===== config.mk =====
export PLATFORM = asap7
export DESIGN_NAME = if_id_stage
export DESIGN_NICKNAME = d
export VERILOG_FILES = /design/src/rtl/if_id_stage_pkg.sv /design/src/rtl/if_id_stage_fetch_stats.sv /design/src/rtl/if_id_stage.sv
export SDC_FILE = /design/constraint.sdc
export NUM_CORES = 1
export LEC_CHECK = 0
export BUFFER_PORTS_ARGS = -buffer_cell BUFx2_ASAP7_75t_R
export CAP_MARGIN = 5
export CORE_MARGIN = 2
export CORE_UTILIZATION = 35
export CORNER = WC
export CTS_CLUSTER_DIAMETER = 10
export DETAILED_ROUTE_END_ITERATION = 12
export PLACE_DENSITY = 0.58
export SYNTH_ARGS = -nofsm -noshare
export SYNTH_HDL_FRONTEND = slang
export SYNTH_SLANG_ARGS = --single-unit

===== constraint.sdc =====
# times in ps, capacitances in fF
create_clock -name clk -period 760 [get_ports clk]
set_clock_uncertainty 15 [all_clocks]
set_input_delay 152 -clock clk [delete_from_list [all_inputs] [get_ports clk]]
set_output_delay 152 -clock clk [all_outputs]
set_load 1 [all_outputs]

===== src/rtl/if_id_stage_pkg.sv =====
// rtl/if_id_stage_pkg.sv - shared fetch-stage types and constants
// Reused by the ID/EX stage and hazard unit.
package if_id_stage_pkg;

  localparam int PC_W = 32;
  localparam logic [31:0] NOP_WORD = 32'h0000_0000;

  typedef enum logic [1:0] {
    BOOT = 2'd0,
    RUN  = 2'd1,
    HALT = 2'd2
  } fetch_state_e;

endpackage


===== src/rtl/if_id_stage_fetch_stats.sv =====
// rtl/if_id_stage_fetch_stats.sv - fetch/bubble event counters for the IF/ID register
// Instantiated by if_id_stage only when FETCH_STATS_EN is defined.
module fetch_stats (
  input  logic        clk,
  input  logic        rst_n,
  input  logic        load_valid,
  input  logic        load_bubble,
  output logic [31:0] fetch_count,
  output logic [31:0] bubble_count
);

  logic [31:0] fetch_count_q, fetch_count_d;
  logic [31:0] bubble_count_q, bubble_count_d;

  always_comb begin
    fetch_count_d  = fetch_count_q;
    bubble_count_d = bubble_count_q;
    if (load_valid)  fetch_count_d  = fetch_count_q + 32'd1;
    if (load_bubble) bubble_count_d = bubble_count_q + 32'd1;
  end

  always_ff @(posedge clk or negedge rst_n) begin
    if (!rst_n) begin
      fetch_count_q  <= 32'd0;
      bubble_count_q <= 32'd0;
    end else begin
      fetch_count_q  <= fetch_count_d;
      bubble_count_q <= bubble_count_d;
    end
  end

  assign fetch_count  = fetch_count_q;
  assign bubble_count = bubble_count_q;

endmodule


===== src/rtl/if_id_stage.sv =====
// rtl/if_id_stage.sv - PC register, fetch FSM and IF/ID pipeline register
// FETCH_STATS_EN adds fetchCount/bubbleCount outputs via fetch_stats.
module if_id_stage
  import if_id_stage_pkg::*;
#(
  parameter logic [31:0] RESET_PC  = 32'h0000_0000,
  parameter logic [31:0] HALT_WORD = 32'hFFFF_FFFF
) (
  input  logic        clk,
  input  logic        rst_n,
  output logic [31:0] imemAddr,
  input  logic [31:0] imemData,
  input  logic        stall,
  input  logic        redirect,
  input  logic [31:0] redirectTarget,
  output logic [31:0] instrOut,
  output logic [31:0] pcPlus4Out,
  output logic        validOut,
  output logic        halted
`ifdef FETCH_STATS_EN
  ,
  output logic [31:0] fetchCount,
  output logic [31:0] bubbleCount
`endif
);

  localparam logic [PC_W-1:0] RESET_PC_ALIGNED = {RESET_PC[PC_W-1:2], 2'b00};

  fetch_state_e    state_q, state_d;
  logic [PC_W-1:0] pc_q, pc_d;
  logic [31:0]     instr_q, instr_d;
  logic [PC_W-1:0] pcp4_q, pcp4_d;
  logic            valid_q, valid_d;
  logic            halted_q, halted_d;
  logic [PC_W-1:0] pc_plus4;

  assign pc_plus4 = pc_q + 32'd4;

  always_comb begin
    state_d = state_q;
    pc_d    = pc_q;
    instr_d = instr_q;
    pcp4_d  = pcp4_q;
    valid_d = valid_q;
    if (redirect) begin
      pc_d    = {redirectTarget[PC_W-1:2], 2'b00};
      instr_d = NOP_WORD;
      valid_d = 1'b0;
      state_d = RUN;
    end else begin
      case (state_q)
        BOOT: begin
          instr_d = NOP_WORD;
          valid_d = 1'b0;
          state_d = RUN;
        end
        RUN: begin
          // A halt word is swallowed as a bubble and the PC parks on it.
          if (!stall) begin
            if (imemData == HALT_WORD) begin
              instr_d = NOP_WORD;
              valid_d = 1'b0;
              state_d = HALT;
            end else begin
              pc_d    = pc_plus4;
              instr_d = imemData;
              pcp4_d  = pc_plus4;
              valid_d = 1'b1;
            end
          end
        end
        HALT: begin
          instr_d = NOP_WORD;
          valid_d = 1'b0;
        end
        default: begin
          instr_d = NOP_WORD;
          valid_d = 1'b0;
          state_d = BOOT;
        end
      endcase
    end
    halted_d = (state_d == HALT);
  end

  always_ff @(posedge clk or negedge rst_n) begin
    if (!rst_n) begin
      state_q  <= BOOT;
      pc_q     <= RESET_PC_ALIGNED;
      instr_q  <= NOP_WORD;
      pcp4_q   <= '0;
      valid_q  <= 1'b0;
      halted_q <= 1'b0;
    end else begin
      state_q  <= state_d;
      pc_q     <= pc_d;
      instr_q  <= instr_d;
      pcp4_q   <= pcp4_d;
      valid_q  <= valid_d;
      halted_q <= halted_d;
    end
  end

  assign imemAddr   = pc_q;
  assign instrOut   = instr_q;
  assign pcPlus4Out = pcp4_q;
  assign validOut   = valid_q;
  assign halted     = halted_q;

`ifdef FETCH_STATS_EN
  // Every edge loads the IF/ID register except a stall in RUN.
  logic stat_load;
  assign stat_load = redirect || (state_q != RUN) || !stall;

  fetch_stats u_fetch_stats (
    .clk          (clk),
    .rst_n        (rst_n),
    .load_valid   (stat_load && valid_d),
    .load_bubble  (stat_load && !valid_d),
    .fetch_count  (fetchCount),
    .bubble_count (bubbleCount)
  );
`endif

endmodule


==> summary.md <==
| Metric | Value |
|---|---|
| Fin Setup TNS | `0 ps` |
| Static Leakage | `787 nW` |
| Max-slew violation count | `0` |
| Clock latency on the worst-skew pair | `98 ps` |
| ANT nets after route | `0` |
| Core footprint | `between 200 and 250 µm²` |
| GP Congestion | `~0.55` |
| Post-synthesis simple-gate area fraction | `15.5%` |
| Post-CTS sizing | `0` |
| Via/cell ratio | `6.71` |
| Post-Syn Area per Cell | `0.139 µm²` |
| Adder-cell share of the synthesized area | `0%` |
| Die ar. | `about 340 µm²` |
| Synth top area share | `between 40% and 50%` |
| Die height | `~18 µm` |
| WP data required | `around 800 ps` |
| Wirelength per Cell | `2.34 µm` |
| Post-Syn Instances | `522` |
| Total GRT Usage | `6.80%` |
| Max Root-Sink Buffers | `2` |
| Number of global-route vias before repair | `5,166` |
| Hold crit path type | `input port to flip-flop` |
| Top post-synthesis cells by count | `INVx1 (100), DFFASRHQNx1 (95), BUFx2 (63)` |
| Max cap viols | `0` |
| CTS tree | `built` |
| Slew @ Worst Pin | `198 ps` |
| Yosys warns | `1` |
| Largest family of logic cells by synthesized area | `compound AO/OA/AOI/OAI gates` |
| Max Fclk | `around 1600 MHz` |
| Compound-Gate Fraction of Synth Area | `17.5%` |
| Post-synthesis register bit count | `95` |
| Netlist Area Pre-Place | `72.8 µm²` |
| Drt initial violations | `156` |
| Die outline width | `18.4 µm` |
| Layout area overhead | `22.6%` |
| Register area share after synthesis | `49.5%` |
| Dominant synthesized flop cell | `DFFASRHQNx1` |
| Hold-fix buffers at CTS | `0` |
| Top-count cell post-synth | `INVx1` |
| Row count | `52` |
| PortBufs | `159` |
| Worst slew margin | `38.2%` |
| Power Dens Cells | `2680 mW/mm²` |
| Largest net degree at the start of global routing | `54` |
| CTS Buf Count | `9` |
| H-tree depth | `3` |
| Diodes inserted | `0` |
| Crit path kind | `flip-flop to flip-flop` |
| Power Total | `0.000239 W` |
| Critical path endpoint category | `flip-flop` |
| Top cells by area, synth | `DFFASRHQNx1 (49%), BUFx2 (6.3%), INVx1 (6.0%)` |
| Detailed Place HPWL | `1500 µm` |
| Post-CTS setup buffers | `0` |
| Share of cells above drive strength 1 | `34.0%` |
| Global-route wire length before repair | `2950 µm` |
| CTS root buf | `BUFx4` |
| XOR/XNOR Fraction of Synth Area | `4.67%` |
| TritonRoute pass-1 iters | `4` |
| Critical-path maximum fanout | `10` |
| Num ports | `166` |
| Total Wirelength | `1970 µm` |
| Initial Util | `~36%` |
| Fin. Hold Viols | `0` |
| Startpoint type of the worst setup path | `flip-flop` |
| Yosys top cell by area | `DFFASRHQNx1` |
| Tmin final | `614 ps` |
| Total congestion overflow | `0` |
| Async SR Flop Fraction | `100%` |
| RSZ-0062 raised after global routing | `no` |
| Yosys cell types | `30` |
| Clock-pin slew on the worst setup and hold paths | `47 ps` |
| Final worst path period share | `80.8%` |
| Max VDD drop | `0.000893 V` |
| Outcome | `complete, no violations` |
| Clock sinks | `95` |
| WP data arrival | `669 ps` |
| Post-layout nets | `801` |
| DRC viols | `0` |
| Final Setup Violations | `0` |
| Vias post-DR | `5,646` |
[state kept, by name, indices dropped and copies added, names as in the netlist]
name	count
validOut	1
state_q	1
imemAddr	30
instrOut	32
halted	1
pcPlus4Out	30
[cell families after synthesis]
| logic type | count (synthesis) |
|---|---|
| compound gates | 117 |
| xor+xnor | 21 |
| buf+inv | 166 |
| flops | 95 |
| other cells | 2 |
| simple gates | 121 |
[cell type report]
cell class,instances,area [µm²]
clock buffers,12,1.34
clock inverters,4,0.350
fillers,1088,112
inverters,100,4.39
multi-input cells,259,27.4
flip-flops and latches,95,36.0
well taps,104,3.03
tie cells,99,4.33
repair buffers,169,12.4
[power breakdown]
group	internal (W)	switching, W	total (W)
combinational	0.0000313	0.0000316	0.0000635
sequential	0.0000999	0.00000759	0.000108
clock	0.0000269	0.0000406	0.0000675
[routing by layer]
metal	vias up	GRT usage, %	wire, µm
M7	-	0	0
M4	85	4.85	298
M3	389	12.4	865
M1	2034	-	-
M5	0	2.10	83
M6	0	0	0
M2	3138	14.4	722
[per-stage QoR]
step	setup slack, ps	utilization, %	instances	hold slack (ps)	cell area [µm²]
after detailed placement	74.9	43.4	826	68.3	87.5
after global placement	78.8	43.4	826	67.4	87.5
after global routing	129	44.2	842	59.8	89.2
final	146	44.2	842	68.1	89.2
after CTS	146	44.2	842	63.3	89.2
after floorplan	204	-	619	64.1	77.0
[cells in the final DEF, fill, tap and decap left out, types with 9 or more instances in the layout]
cell / netlist / routed
BUFx2: 63 / 168
AO21x1: 45 / 45
AND3x1: 12 / 12
NAND2x1: 12 / 12
INVx1: 100 / 99
XNOR2x2: 19 / 19
AO32x1: 35 / 35
TIEHIx1: 1 / 95
AO221x1: 11 / 11
NOR2x1: 16 / 16
OR3x1: 20 / 20
DFFASRHQNx1: 95 / 95
OR4x1: 9 / 9
AND2x2: 27 / 27
BUFx4: 0 / 10
[worst max-delay path: stages, from the launching register on]
cell         delay [ps]
DFFASRHQNx1         121
OR5x1               110
OR4x1               113
OR4x1                96
OR4x1                73
XNOR2x1              20
AO21x2               33
[worst paths after layout]
check | slack, ps | cells past startpoint | endpoint | from
max in group asynchronous | 467 | 2 | instrOut[20] | rst_n
min in group asynchronous | 68 | 1 | pcPlus4Out[11] | rst_n
hold / removal | 68 | 2 | instrOut[11] | imemData[11]
setup reg to reg | 146 | 6 | imemAddr[31] | imemAddr[3]
hold reg to reg | 69 | 1 | pcPlus4Out[26] | pcPlus4Out[26]
setup / recovery | 146 | 6 | imemAddr[31] | imemAddr[3]
Note: power is estimated with default switching activity, not from simulation.
